$ cat config.mk
export PLATFORM = ihp-sg13g2
export DESIGN_NAME = dm_store_buffer
export DESIGN_NICKNAME = d
export VERILOG_FILES = /design/src/rtl/dm_store_buffer.sv
export SDC_FILE = /design/constraint.sdc
export NUM_CORES = 1
export LEC_CHECK = 0
export BUFFER_PORTS_ARGS = -buffer_cell sg13g2_buf_2
export CAP_MARGIN = 20
export CELL_PAD_IN_SITES_DETAIL_PLACEMENT = 1
export CELL_PAD_IN_SITES_GLOBAL_PLACEMENT = 1
export CORE_MARGIN = 18
export CORE_UTILIZATION = 30
export CTS_CLUSTER_SIZE = 6
export DETAILED_ROUTE_END_ITERATION = 8
export PLACE_DENSITY = 0.6
export SYNTH_ARGS = -nofsm -noshare
export SYNTH_HDL_FRONTEND = slang
export SYNTH_SLANG_ARGS = --single-unit
$ cat constraint.sdc
create_clock -name clk -period 2.15 [get_ports clk]
set_input_delay 0.215 -clock clk [delete_from_list [all_inputs] [get_ports clk]]
set_output_delay 0.215 -clock clk [all_outputs]
set_load 0.03 [all_outputs]
$ cat src/rtl/dm_store_buffer.sv
`default_nettype none
// +----------------------------------------------------------------------------+
// | dm_store_buffer: posted-store FIFO between MEM stage and data-memory port |
// | Revision: 1.0                                                              |
// +----------------------------------------------------------------------------+
module dm_store_buffer #(
  parameter int DEPTH = 4,
  parameter int PTR_W = 2
) (
  input  logic              clk,
  input  logic              reset,
  input  logic              st_valid,
  input  logic [1:0]        st_type,
  input  logic [31:0]       st_pc,
  input  logic [31:0]       st_addr,
  input  logic [31:0]       st_data,
  output logic              st_ready,
  output logic              st_misalign,
  input  logic              ld_valid,
  input  logic [31:0]       ld_addr,
  output logic              ld_stall,
  input  logic              drain_en,
  output logic              MemWrite,
  output logic [31:0]       PC,
  output logic [31:0]       addr,
  output logic [31:0]       writeData,
  output logic [3:0]        byte_select,
  output logic              empty,
  output logic [PTR_W:0]    count
);

  localparam logic [1:0]       c_SB        = 2'b01;
  localparam logic [1:0]       c_SH        = 2'b10;
  localparam logic [1:0]       c_SW        = 2'b11;
  localparam logic [PTR_W-1:0] c_PTR_ONE   = PTR_W'(1);
  localparam logic [PTR_W:0]   c_CNT_ONE   = (PTR_W + 1)'(1);
  localparam logic [PTR_W:0]   c_CNT_FULL  = (PTR_W + 1)'(DEPTH);
  localparam logic [31:0]      c_WORD_MASK = 32'hFFFF_FFFC;

  logic [31:0]      r_pc_q   [DEPTH];
  logic [31:0]      r_addr_q [DEPTH];
  logic [31:0]      r_data_q [DEPTH];
  logic [3:0]       r_be_q   [DEPTH];
  logic [DEPTH-1:0] r_vld;
  logic [PTR_W-1:0] r_wr_ptr;
  logic [PTR_W-1:0] r_rd_ptr;
  logic [PTR_W:0]   r_count;

  logic             w_aligned;
  logic [3:0]       w_be;
  logic             w_req;
  logic             w_push;
  logic             w_pop;
  logic             w_misal;
  logic [DEPTH-1:0] w_hit;
  logic             w_out_hit;

  always_comb begin
    w_aligned = 1'b1;
    w_be      = 4'b0000;
    case (st_type)
      c_SB: w_be = 4'b0001 << st_addr[1:0];
      c_SH: begin
        w_aligned = ~st_addr[0];
        w_be      = st_addr[1] ? 4'b1100 : 4'b0011;
      end
      c_SW: begin
        w_aligned = (st_addr[1:0] == 2'b00);
        w_be      = 4'b1111;
      end
      default: ;
    endcase
  end

  assign st_ready = (r_count != c_CNT_FULL);
  assign w_req    = st_valid & (st_type != 2'b00);
  assign w_push   = w_req & st_ready & w_aligned;
  // Misalignment is flagged regardless of fullness so the pipeline can trap early.
  assign w_misal  = w_req & ~w_aligned;
  assign w_pop    = drain_en & (r_count != '0);

  always_ff @(posedge clk) begin
    if (w_push) begin
      r_pc_q[r_wr_ptr]   <= st_pc;
      r_addr_q[r_wr_ptr] <= st_addr;
      r_data_q[r_wr_ptr] <= st_data;
      r_be_q[r_wr_ptr]   <= w_be;
    end
  end

  always_ff @(posedge clk or posedge reset) begin
    if (reset) begin
      r_vld <= '0;
    end else begin
      for (int i = 0; i < DEPTH; i++) begin
        if (w_push && (r_wr_ptr == PTR_W'(i))) begin
          r_vld[i] <= 1'b1;
        end else if (w_pop && (r_rd_ptr == PTR_W'(i))) begin
          r_vld[i] <= 1'b0;
        end
      end
    end
  end

  always_ff @(posedge clk or posedge reset) begin
    if (reset) begin
      r_wr_ptr <= '0;
      r_rd_ptr <= '0;
      r_count  <= '0;
    end else begin
      if (w_push) begin
        r_wr_ptr <= r_wr_ptr + c_PTR_ONE;
      end
      if (w_pop) begin
        r_rd_ptr <= r_rd_ptr + c_PTR_ONE;
      end
      case ({w_push, w_pop})
        2'b10:   r_count <= r_count + c_CNT_ONE;
        2'b01:   r_count <= r_count - c_CNT_ONE;
        default: r_count <= r_count;
      endcase
    end
  end

  always_ff @(posedge clk or posedge reset) begin
    if (reset) begin
      MemWrite    <= 1'b0;
      PC          <= '0;
      addr        <= '0;
      writeData   <= '0;
      byte_select <= '0;
      st_misalign <= 1'b0;
    end else begin
      st_misalign <= w_misal;
      MemWrite    <= w_pop;
      if (w_pop) begin
        PC          <= r_pc_q[r_rd_ptr];
        addr        <= r_addr_q[r_rd_ptr];
        writeData   <= r_data_q[r_rd_ptr];
        byte_select <= r_be_q[r_rd_ptr];
      end
    end
  end

  // Word-granular match; the store being pushed this cycle is deliberately excluded.
  for (genvar i = 0; i < DEPTH; i++) begin : g_hit
    assign w_hit[i] = r_vld[i] & ~|((ld_addr ^ r_addr_q[i]) & c_WORD_MASK);
  end

  assign w_out_hit = MemWrite & ~|((ld_addr ^ addr) & c_WORD_MASK);
  assign ld_stall  = ld_valid & ((|w_hit) | w_out_hit);
  assign empty     = (r_count == '0) & ~MemWrite;
  assign count     = r_count;

endmodule
`default_nettype wire

After elaboration in Yosys (flattened, before gate mapping):

Memories as Yosys holds them, arrays and structs flattened. A register that Yosys moved wholly into a read port is not among the register bits.
Index checks and enable logic that the tools add are counted.

* register bits: 13
* bits in writable memories: 400
* output and inout bits: 108
* logic and storage cells: 95
* memories kept: 4

* $add $sub $neg: 4
* eq/ne operators: 12
* shift operators: 1
* muxes and demuxes: 14
* bitwise logic cells: 21
* reductions and logical operators: 30

Memories
* r_addr_q: depth 4, bits a word 32, read ports 5, clocked after memory_dff 1, wr ports 1, line 41 `logic [31:0] r_addr_q [DEPTH];`
* r_data_q: depth 4, bits a word 32, read ports 1, clocked after memory_dff 1, wr ports 1, line 42 `logic [31:0] r_data_q [DEPTH];`
* r_pc_q: depth 4, bits a word 32, read ports 1, clocked after memory_dff 1, wr ports 1, line 40 `logic [31:0] r_pc_q [DEPTH];`
* r_be_q: depth 4, bits a word 4, read ports 1, clocked after memory_dff 1, wr ports 1, line 43 `logic [3:0] r_be_q [DEPTH];`

Operators with widths (number)
* $xor 32x32->32: 5
* $reduce_or 30->1: 5
* $eq 2x2->1 const B: 7
* $and 1x1->1: 12
* $pmux 4 s3: 1
* $reduce_bool 2->1: 6
* $mux 1: 10
* $eq 2x1->1 const B: 4
* $logic_and 1x1->1: 8
* $logic_not 2->1: 3
* $pmux 3 s2: 1
* $logic_not 1->1: 5
* $add 2x1->2 const B: 2
* $mux 4: 1
* $reduce_or 4->1: 1
* $shl 1x2->4 const A: 1
* $add 3x1->3 const B: 1
* $logic_not 3->1: 1
* $ne 3x3->1 const B: 1
* $not 1->1: 3
* $reduce_bool 3->1: 1
* $sub 3x1->3 const B: 1
* $pmux 1 s2: 1
* $or 1x1->1: 1

Depth between registers and ports, before layout:

Gate-level depths: netlist of run 1.

* depth in word-level cells: 7
* depth in mapped cells: 10

Least setup slack after synthesis of run 1:

OpenSTA, ideal clock, no wires.

* path type: register -> register
* start: register r_count[0], in the netlist count[0]
* end: memory r_addr_q[2][23]
* library setup time: 118 ps
* arrival: 1316 ps
* data required time: 2032 ps
* path slack: 716 ps
* cell stages (with the launch flop): 11
* path buffers: 6
* clock period less this slack: 1434 ps
* cell sequence: dfrbpq_1 > buf_8 > nand3b_1 > buf_2 > and3_2 > buf_8 > nand3_1 > buf_4 > buf_16 > buf_16 > mux2_1

* longest elaborated chain between the ends: 5

RTL lines
* start, declared: line 47 `logic [PTR_W:0] r_count;`
* start signal, assigned: line 118 `2'b10: r_count <= r_count + c_CNT_ONE;`
* start signal, assigned: line 119 `2'b01: r_count <= r_count - c_CNT_ONE;`
* start signal, assigned: line 120 `default: r_count <= r_count;`
* $ne 3x3->1: line 75 `assign st_ready = (r_count != c_CNT_FULL);`
* named net st_ready: line 17 `output logic st_ready,`
* $and 1x1->1 (2 in series): line 77 `assign w_push = w_req & st_ready & w_aligned;`
* $mux 1: line 83 `if (w_push) begin`
* $mux 1 (not written as such): line 85 `r_addr_q[r_wr_ptr] <= st_addr;`
* end, declared: line 41

The timed path passes the listed nets, and every way through them passes these cells.

==> impl_metrics.env, run 1 <==
export IMPL_die_w_um=416
export IMPL_yosysTopAreaCellShare_pct=58.1
export IMPL_die_y_um=416
export IMPL_yosys_warnings=1
export IMPL_num_antenna_cells=0
export IMPL_fillers=9119
export IMPL_worstSetupPathType="flip-flop to output pin"
export IMPL_crit_path_cell_trace="xnor2_1 -> nand4_1 -> nor4_1 -> a22oi_1 -> nand4_1 -> and2_1 -> buf_2"
export IMPL_antenna_left=0
export IMPL_wire_per_inst_um=40.2
export IMPL_synth_xor_area_share_pct=5.23
export IMPL_finalSetupViolCount=0
export IMPL_io_buffers=240
export IMPL_viasPerCell=5.88
export IMPL_arrival_ns=1.72
export IMPL_power_leakage_nw=5880
export IMPL_worst_ep_required_time_ns=1.93
export IMPL_dieArea_um2=173000
export IMPL_violations="max-fanout violations"
export IMPL_vias=13800
export IMPL_clkTransAtPathRegs_ns=0.02
export IMPL_drt_wl_total_um=94200
export IMPL_gp_congestion=0.501
export IMPL_final_setup_tns_ns=0
export IMPL_start_kind="flip-flop"
export IMPL_cts_sinks=513
export IMPL_rsz0062_at_grt="false"
export IMPL_yosys_register_bits=513
export IMPL_clk_latency_ns=0.34
export IMPL_start_util_pct=30.2
export IMPL_drv_fanout=1
export IMPL_p_total_mw=43.6
export IMPL_coreArea_um2=143000
export IMPL_synth_area_um2=43300
export IMPL_cts_made_buffers=103
export IMPL_htree_levels=4
export IMPL_dr_first_iter_drc_count=403
export IMPL_cp_slowest_cell="nor4_1"
export IMPL_rows=100
export IMPL_fmax_ghz=0.516
export IMPL_cts_tree="done"
export IMPL_cts_setup_buffers=0
export IMPL_yosys_top_cells_area="dfrbpq_1, mux2_1, mux4_1, xnor2_1, buf_8"
export IMPL_grt_pass1_vias=16100
export IMPL_final_cells=2343
export IMPL_crit_path_frequent_cell="nand4_1"
export IMPL_antenna_found_initial=0
export IMPL_dp_cells=2207
export IMPL_final_net_count=2469
export IMPL_synth_comb_area_leader="multiplexers"
export IMPL_hold_ws_ns=0.0879
export IMPL_worstPathMaxFanout=3
export IMPL_max_vdd_ir_drop_uv=9640
export IMPL_drtPass1Iterations=4
export IMPL_synth_compound_area_share_pct=0.796
export IMPL_clock_path_buffers=3
export IMPL_maxSlewHeadroom_pct=84.6
export IMPL_metal2_usage_pct=16.6
export IMPL_status="complete, but fails checks"
export IMPL_ys_types=30
export IMPL_grt_use_metal3_pct=11.9
export IMPL_grt_pass1_wl_um=136000
export IMPL_drive_above_1_share_pct=17.5
export IMPL_worst_pin_slew_ns=0.387
export IMPL_use_metal4_pct=0.0603
export IMPL_globalRouteTotalUtil_pct=7.03
export IMPL_cts_root_buf="buf_16"
export IMPL_finalMaxSlewViolations=0
export IMPL_drc=0
export IMPL_hold_path_class="input port to flip-flop"
export IMPL_pin_count=243
export IMPL_taps=0
export IMPL_grt_max_degree=17
export IMPL_dp_hpwl_um=72800
export IMPL_max_stage_delay_ns=0.30
export IMPL_synth_ff_type="dfrbpq_1"
export IMPL_netlist_instances=1523
export IMPL_muxShareOfSynthArea_pct=28.9
export IMPL_syn_area_per_cell_um2=28.4
export IMPL_synthSimpleGateAreaFrac_pct=2.25
export IMPL_drv_cap=0
export IMPL_skew_ns=0.0155
export IMPL_seq_area_frac_synth_pct=58.1
export IMPL_busiest_layer="Metal2"
export IMPL_hold_violations=0
export IMPL_post_route_util_pct=37.2
export IMPL_power_density_nw_per_um2=817
export IMPL_cp_end_kind="output pin"
export IMPL_period_minus_slack_ns=1.94
export IMPL_min_period_over_period_pct=90.1
export IMPL_area_growth_pct=23.2
export IMPL_synth_top_cell_by_area="dfrbpq_1"
export IMPL_overflow=0
==> cells by family (layout without fill, tap and decap cells) <==
family                 Yosys count  count (layout)
XOR/XNOR                       156             156
AND/OR/NAND/NOR                103             103
buffers and inverters          134             555
multiplexers                   580             580
AO/OA/AOI/OAI                   36              36
other                            1             400
flip-flops                     513             513
==> critical path, delay by kind of cell, from the launching register on <==
family | cells | cell delay, ns
xor gates and xnor gates | 1 | 0.19
AOI/OAI and AO/OA | 1 | 0.15
buffers and inverters | 1 | 0.11
DFF | 1 | 0.21
and+or+nand+nor | 4 | 0.73
==> state kept, by name, indices dropped and copies added (netlist names), 4 cells and up <==
| name | flops |
|---|---|
| r_addr_q | 128 |
| r_data_q | 128 |
| r_pc_q | 128 |
| PC | 32 |
| addr | 32 |
| writeData | 32 |
| r_be_q | 16 |
| byte_select | 4 |
| r_vld | 4 |
==> power breakdown <==
part,switching (mW),internal [mW]
sequential,2.05,19.5
combinational,4.73,6.32
clock,3.34,7.64
total,10.1,33.4
==> worst paths after layout <==
kind,cells after the start,end,slack (ns),start
worst max-delay path,7,ld_stall,0.21,r_addr_q[0][11]$_DFFE_PP_
worst min-delay path,3,st_misalign$_DFF_PP0_,0.09,st_valid
worst max register to register,6,r_pc_q[2][5]$_DFFE_PP_,0.45,count[0]$_DFFE_PP0P_
worst min register to register,2,r_be_q[3][2]$_DFFE_PP_,0.28,r_be_q[3][2]$_DFFE_PP_
max in group asynchronous,4,addr[23]$_DFFE_PP0P_,1.26,reset
min in group asynchronous,2,r_vld[1]$_DFFE_PP0P_,0.29,reset
==> final cells by class <==
type / count / area, um2 / area share [%]
flip-flops and latches: 513 / 25100 / 47.1
tie cells: 400 / 2900 / 5.44
multi-input cells: 875 / 16100 / 30.2
clock buffers: 114 / 5150 / 9.65
repair buffers: 434 / 4000 / 7.49
inverters: 7 / 39.9 / 0.0748
==> timing repair <==
action,in CTS,in global routing
hold buffers,1,21
hold endpoints to repair,1,48
setup endpoints to repair,0,1
resized for setup,0,1
==> per-layer routing <==
metal	share of wire (%)	vias to the layer above	wire length, um
Metal1	-	7296	-
Metal2	53	6431	50100
Metal3	46	54	43300
Metal4	0.78	2	735
Metal5	0.0074	-	7
==> placed cells by master, fill, tap and decap left out, types with 6 or more instances in the layout <==
cell type and n:
dfrbpq_1 513, mux2_1 479, tiehi 400, buf_2 275, xnor2_1 123, buf_1 123
buf_16 113, mux4_1 100, nand4_1 33, xor2_1 33, nand2_1 29, o21ai_1 22
dlygate4sd3_1 22, nor4_1 15, buf_4 9, nor2_1 8, a21oi_1 8, inv_1 6
nand3_1 6, buf_8 6
==> synth_stat cells, drive strengths merged, types with 6 or more instances <==
library cell / n
o21ai: 22
a21oi: 9
nor4: 16
nand2: 29
nand3: 6
inv: 7
xnor2: 123
dfrbpq: 513
xor2: 33
nand4: 33
mux2: 480
mux4: 100
nor2: 8
buf: 127
==> metrics by stage <==
step	setup slack, ns	instance area [um2]
floorplan	0.716	46200
global placement	0.274	47800
detailed placement	0.173	47800
CTS	0.0791	53000
global route	0.0357	53300
finish	0.212	53300
Note: power is estimated with default switching activity, not from simulation.
==> run 2: changes to the inputs <==
--- a/config.mk
+++ b/config.mk
@@ -11,6 +11,7 @@
 export CELL_PAD_IN_SITES_GLOBAL_PLACEMENT = 1
 export CORE_MARGIN = 18
 export CORE_UTILIZATION = 30
+export CTS_BUF_LIST = sg13g2_buf_2
 export CTS_CLUSTER_SIZE = 6
 export DETAILED_ROUTE_END_ITERATION = 8
 export PLACE_DENSITY = 0.6
==> impl_metrics.env, run 2 (synthesis results as in run 1) <==
export IMPL_final_cell_mix="dfrbpq_1, mux2_1, buf_2"
export IMPL_rsz0062_at_grt="true"
export IMPL_coreArea_um2=143000
export IMPL_final_cells=2628
export IMPL_worst_ep_required_time_ns=1.93
export IMPL_max_stage_delay_ns=0.25
export IMPL_drtPass1Iterations=4
export IMPL_worst_pin_slew_ns=0.401
export IMPL_antenna_found_initial=2
export IMPL_vias=14700
export IMPL_reg2reg_from="count[0]$_DFFE_PP0P_"
export IMPL_grt_max_degree=17
export IMPL_dr_wl_metal4_um=861
export IMPL_dieArea_um2=173000
export IMPL_hold_path_class="input port to flip-flop"
export IMPL_grt_pass1_vias=16900
export IMPL_crit_path_cell_trace="xnor2_1 -> nand4_1 -> nor4_1 -> a22oi_1 -> nand4_1 -> and2_1 -> buf_8"
export IMPL_taps=0
export IMPL_maxSlewHeadroom_pct=84.0
export IMPL_finalMaxSlewViolations=0
export IMPL_top_regs="r_addr_q: 128 flops, r_data_q: 128 flops, r_pc_q: 128 flops"
export IMPL_status="complete, but fails checks"
export IMPL_cts_tree="done"
export IMPL_p_total_mw=37.0
export IMPL_drt_wl_total_um=96700
export IMPL_drc=0
export IMPL_num_antenna_cells=0
export IMPL_fmax_ghz=0.449
export IMPL_wire_per_inst_um=36.8
export IMPL_hold_ws_ns=0.143
export IMPL_die_w_um=416
export IMPL_clock_path_buffers=4
export IMPL_dr_first_iter_drc_count=492
export IMPL_area_growth_pct=22.2
export IMPL_clkTransAtPathRegs_ns=0.05
export IMPL_hold_path_endpoint="r_addr_q[0][31]$_DFFE_PP_"
export IMPL_clk_latency_ns=0.70
export IMPL_gp_congestion=0.501
export IMPL_viasPerCell=5.59
export IMPL_io_buffers=240
export IMPL_r2r_setup_slack_ns=0.43
export IMPL_worstPathMaxFanout=3
export IMPL_overflow=0
export IMPL_period_minus_slack_ns=2.23
export IMPL_pin_count=243
export IMPL_holdPathStages=3
export IMPL_wl_metal3_um=44000
export IMPL_crit_path_frequent_cell="nand4_1"
export IMPL_start_kind="flip-flop"
export IMPL_layout_commonest_cell="dfrbpq_1"
export IMPL_drv_fanout=1
export IMPL_dp_hpwl_um=72800
export IMPL_die_y_um=416
export IMPL_cts_root_buf="buf_2"
export IMPL_start_util_pct=30.2
export IMPL_path_buf_inv=1
export IMPL_rows=100
export IMPL_grt_pass1_wl_um=139000
export IMPL_top_layer="Metal5"
export IMPL_finalSetupViolCount=1
export IMPL_worstHoldStart="st_addr[31]"
export IMPL_cp_slowest_cell="nand4_1"
export IMPL_arrival_ns=2.01
export IMPL_cp_top_family="simple AND/OR/NAND/NOR gates"
export IMPL_power_density_nw_per_um2=700
export IMPL_cp_end_kind="output pin"
export IMPL_skew_ns=0.0480
export IMPL_worstReg2RegEnd="r_data_q[2][19]$_DFFE_PP_"
export IMPL_globalRouteTotalUtil_pct=7.14
export IMPL_antenna_left=0
export IMPL_cts_sinks=513
export IMPL_dp_cells=2207
export IMPL_drive_above_1_share_pct=18.7
export IMPL_metal2Wirelength_um=51700
export IMPL_drv_cap=0
export IMPL_worstSetupPathType="flip-flop to output pin"
export IMPL_final_net_count=2710
export IMPL_hold_violations=0
export IMPL_violations="max-fanout violations, negative setup slack"
export IMPL_htree_levels=5
export IMPL_max_vdd_ir_drop_uv=5650
export IMPL_min_period_over_period_pct=104
export IMPL_cts_made_buffers=178
export IMPL_rr_worst_depth=6
export IMPL_power_leakage_nw=5810
export IMPL_worst_slack_ns=-0.0786
run 2: changes by cell type in the layout (fill, tap and decap cells not counted), sizes merged:
cell	before	now
inv	7	61
dlygate4sd3	22	187
buf	526	592
run 2: worst max-delay path by stage:
stage | from | end | cells past startpoint
finish | r_addr_q[3][22]$_DFFE_PP_ | ld_stall | 7
detailed placement | st_type[0] | r_data_q[2][20]$_DFFE_PP_ | 8
global route | addr[4]$_DFFE_PP0P_ | ld_stall | 8
floorplan | count[0]$_DFFE_PP0P_ | r_addr_q[2][23]$_DFFE_PP_ | 10
CTS | addr[3]$_DFFE_PP0P_ | ld_stall | 7
global placement | st_type[0] | r_data_q[2][22]$_DFFE_PP_ | 8
run 2: through the flow:
stage / cell area (um2) / setup TNS (ns) / util, % / worst slack [ns]
floorplan: 46200 / 0 / - / 0.716
global placement: 47800 / 0 / 33.4 / 0.274
detailed placement: 47800 / 0 / 33.4 / 0.173
CTS: 51500 / -0.158 / 35.9 / -0.158
global route: 52900 / -0.334 / 36.9 / -0.334
finish: 52900 / -0.0786 / 36.9 / -0.0786
run 2: final cells by class:
class                   instances  area, um2
tie cells                     400       2900
clock inverters                54        314
fillers                      9351      90400
multi-input cells             875      16200
inverters                       7       39.9
clock buffers                 179       1620
flip-flops and latches        513      25100
repair buffers                600       6710
run 2: what timing repair did:
item | CTS | global route
endpoints found under the setup margin | 1 | 1
gates resized for setup | 8 | 4
setup buffers | 1 | 0
hold buffers | 103 | 84
endpoints found under the hold margin | 409 | 278
pin swaps | 13 | 6
run 2: power breakdown:
part	internal [mW]	switching, mW	total [mW]
Clock	1.73	2.60	4.34
Combinational	6.48	4.79	11.3
Sequential	19.4	2.05	21.4
Total	27.6	9.44	37.0
run 2: worst reg2reg max path, delay by kind of cell, from the launching register on:
kind                   cells  stage delay (ns)
AND/OR/NAND/NOR            3             0.72
buffers and inverters      2             0.42
multiplexers               1             0.18
flip-flops                 1             0.28
run 2: per-layer routing:
metal	vias up	global-route usage, %
Metal2	6847	16.9
Metal1	7769	-
Metal5	-	0
Metal4	4	0.0796
Metal3	74	12.0
==> run 3: changes to the inputs <==
--- a/config.mk
+++ b/config.mk
@@ -7,14 +7,12 @@
 export LEC_CHECK = 0
 export BUFFER_PORTS_ARGS = -buffer_cell sg13g2_buf_2
 export CAP_MARGIN = 20
-export CELL_PAD_IN_SITES_DETAIL_PLACEMENT = 1
-export CELL_PAD_IN_SITES_GLOBAL_PLACEMENT = 1
 export CORE_MARGIN = 18
 export CORE_UTILIZATION = 30
 export CTS_BUF_LIST = sg13g2_buf_2
 export CTS_CLUSTER_SIZE = 6
 export DETAILED_ROUTE_END_ITERATION = 8
-export PLACE_DENSITY = 0.6
+export PLACE_DENSITY = 0.55
 export SYNTH_ARGS = -nofsm -noshare
 export SYNTH_HDL_FRONTEND = slang
 export SYNTH_SLANG_ARGS = --single-unit
==> impl_metrics.env, run 3 (synthesis results as in run 1) <==
export IMPL_layout_commonest_cell="dfrbpq_1"
export IMPL_drc=0
export IMPL_worst_slack_ns=-0.0810
export IMPL_clkTransAtPathRegs_ns=0.07
export IMPL_drv_fanout=1
export IMPL_grt_pass1_vias=16500
export IMPL_cts_root_buf="buf_2"
export IMPL_final_cell_mix="dfrbpq_1, mux2_1, buf_2"
export IMPL_seqCellArea_um2=25100
export IMPL_power_switching_mw=9.33
export IMPL_die_y_um=416
export IMPL_worstPathMaxFanout=3
export IMPL_hold_violations=0
export IMPL_start_kind="flip-flop"
export IMPL_dieArea_um2=173000
export IMPL_wl_metal3_um=43200
export IMPL_max_vdd_ir_drop_uv=9950
export IMPL_cts_made_buffers=178
export IMPL_cts_sinks=513
export IMPL_coreArea_um2=143000
export IMPL_finalMaxSlewViolations=0
export IMPL_worst_ep_required_time_ns=1.93
export IMPL_power_frac_seq_pct=58.0
export IMPL_p_total_mw=36.9
export IMPL_cp_end_kind="output pin"
export IMPL_vias=14700
export IMPL_final_cells=2608
export IMPL_drtPass1Iterations=4
export IMPL_multiInputGateArea_um2=16100
export IMPL_rsz0062_at_grt="true"
export IMPL_arrival_ns=2.02
export IMPL_fmax_ghz=0.448
export IMPL_maxSlewHeadroom_pct=82.9
export IMPL_dr_wl_metal4_um=617
export IMPL_dp_cells=2197
export IMPL_htree_levels=5
export IMPL_dp_hpwl_um=71000
export IMPL_metal2Wirelength_um=50000
export IMPL_violations="max-fanout violations, negative setup slack"
export IMPL_period_minus_slack_ns=2.23
export IMPL_power_leakage_nw=6010
export IMPL_cts_tree="done"
export IMPL_power_frac_comb_pct=30.4
export IMPL_power_density_nw_per_um2=701
export IMPL_io_buffers=240
export IMPL_skew_ns=0.0442
export IMPL_globalRouteTotalUtil_pct=6.94
export IMPL_finalSetupViolCount=1
export IMPL_status="complete, but fails checks"
export IMPL_clkPwrFrac_pct=11.6
export IMPL_antenna_left=0
export IMPL_drv_cap=0
export IMPL_post_place_ws_ns=0.356
export IMPL_antenna_found_initial=3
export IMPL_clk_latency_ns=0.71
export IMPL_p_sw_share_pct=25.3
export IMPL_top_regs="r_addr_q: 128 flops, r_data_q: 128 flops, r_pc_q: 128 flops"
export IMPL_grt_pass1_wl_um=135000
export IMPL_viasPerCell=5.62
export IMPL_overflow=0
export IMPL_rows=100
export IMPL_grt_max_degree=17
export IMPL_dr_first_iter_drc_count=463
export IMPL_gp_congestion=0.508
export IMPL_intPower_mw=27.6
export IMPL_pin_count=243
export IMPL_num_antenna_cells=0
export IMPL_drive_above_1_share_pct=19.0
export IMPL_hold_path_class="input port to flip-flop"
export IMPL_fillers=8703
export IMPL_start_util_pct=30.2
export IMPL_worst_pin_slew_ns=0.428
export IMPL_hold_ws_ns=0.134
export IMPL_die_w_um=416
export IMPL_drt_wl_total_um=93800
export IMPL_min_period_over_period_pct=104
export IMPL_worstSetupPathType="flip-flop to output pin"
export IMPL_area_growth_pct=21.8
export IMPL_taps=0
export IMPL_clock_path_buffers=4
export IMPL_wire_per_inst_um=36.0
export IMPL_final_net_count=2685
==> run 3: cell count changes in the layout (fill, tap and decap cells not counted), moves of 3 or more <==
| cell | before | now |
|---|---|---|
| buf_1 | 123 | 106 |
| nor4_2 | 6 | 3 |
| inv_1 | 51 | 57 |
| dlygate4sd3_1 | 187 | 172 |
| buf_8 | 6 | 13 |
| nor4_1 | 10 | 13 |
==> run 3: per-layer routing <==
| metal | part of all wire (%) | GRT usage (%) |
|---|---|---|
| Metal2 | 53 | 16.4 |
| Metal3 | 46 | 11.8 |
| Metal4 | 0.66 | 0 |
| Metal5 | 0.046 | 0 |
==> run 3: timing repair <==
item | CTS | global route
gates resized for setup | 9 | 1
setup endpoints to repair | 1 | 1
gates cloned | 0 | 0
endpoints found under the hold margin | 417 | 241
setup buffers | 1 | 0
hold buffers | 104 | 68
pin swaps | 12 | 5
==> run 3: area by class of cell <==
| class | instances | share of cell area [%] |
|---|---|---|
| timing repair buffer | 575 | 12.4 |
| sequential | 513 | 47.7 |
| inverter | 7 | 0.0758 |
| clock inverter | 59 | 0.637 |
| clock buffer | 179 | 3.08 |
| multi-input combinational | 875 | 30.6 |
| tie | 400 | 5.51 |
==> run 3: through the flow <==
stage	utilization, %	area [um2]	TNS (ns)
global route	36.8	52700	-0.327
finish	36.8	52700	-0.0810
floorplan	-	46200	0
CTS	36.0	51600	-0.150
global placement	33.4	47900	0
detailed placement	33.4	47900	0
==> run 3: worst max-delay path, stage by stage (launching register included) <==
cell and delay, ns:
dfrbpq_1 0.23, xnor2_1 0.19, nand4_1 0.28, nor4_2 0.20
a22oi_1 0.11, nand4_1 0.11, and2_1 0.13, buf_8 0.09
==> run 3: power by group through the flow <==
stage	Clock [mW]	Combinational [mW]	Sequential [mW]
after CTS	4.33	11.3	21.5
after floorplan	0	7.59	21.7
after detailed placement	0	11.1	21.7
after global placement	0	11.1	21.4
after global routing	4.82	12.1	21.8
final	4.29	11.2	21.4
==> run 3: path summary, 6_finish.rpt <==
check / cells past startpoint / from / to / slack [ns]
max: 7 / r_addr_q[3][22]$_DFFE_PP_ / ld_stall / -0.08
min: 3 / st_addr[20] / r_addr_q[0][20]$_DFFE_PP_ / 0.13
max reg2reg: 6 / count[0]$_DFFE_PP0P_ / r_data_q[0][31]$_DFFE_PP_ / 0.52
min reg2reg: 2 / r_be_q[1][2]$_DFFE_PP_ / r_be_q[1][2]$_DFFE_PP_ / 0.29
max in group asynchronous: 5 / reset / addr[3]$_DFFE_PP0P_ / 1.40
min in group asynchronous: 3 / reset / PC[2]$_DFFE_PP0P_ / 0.21
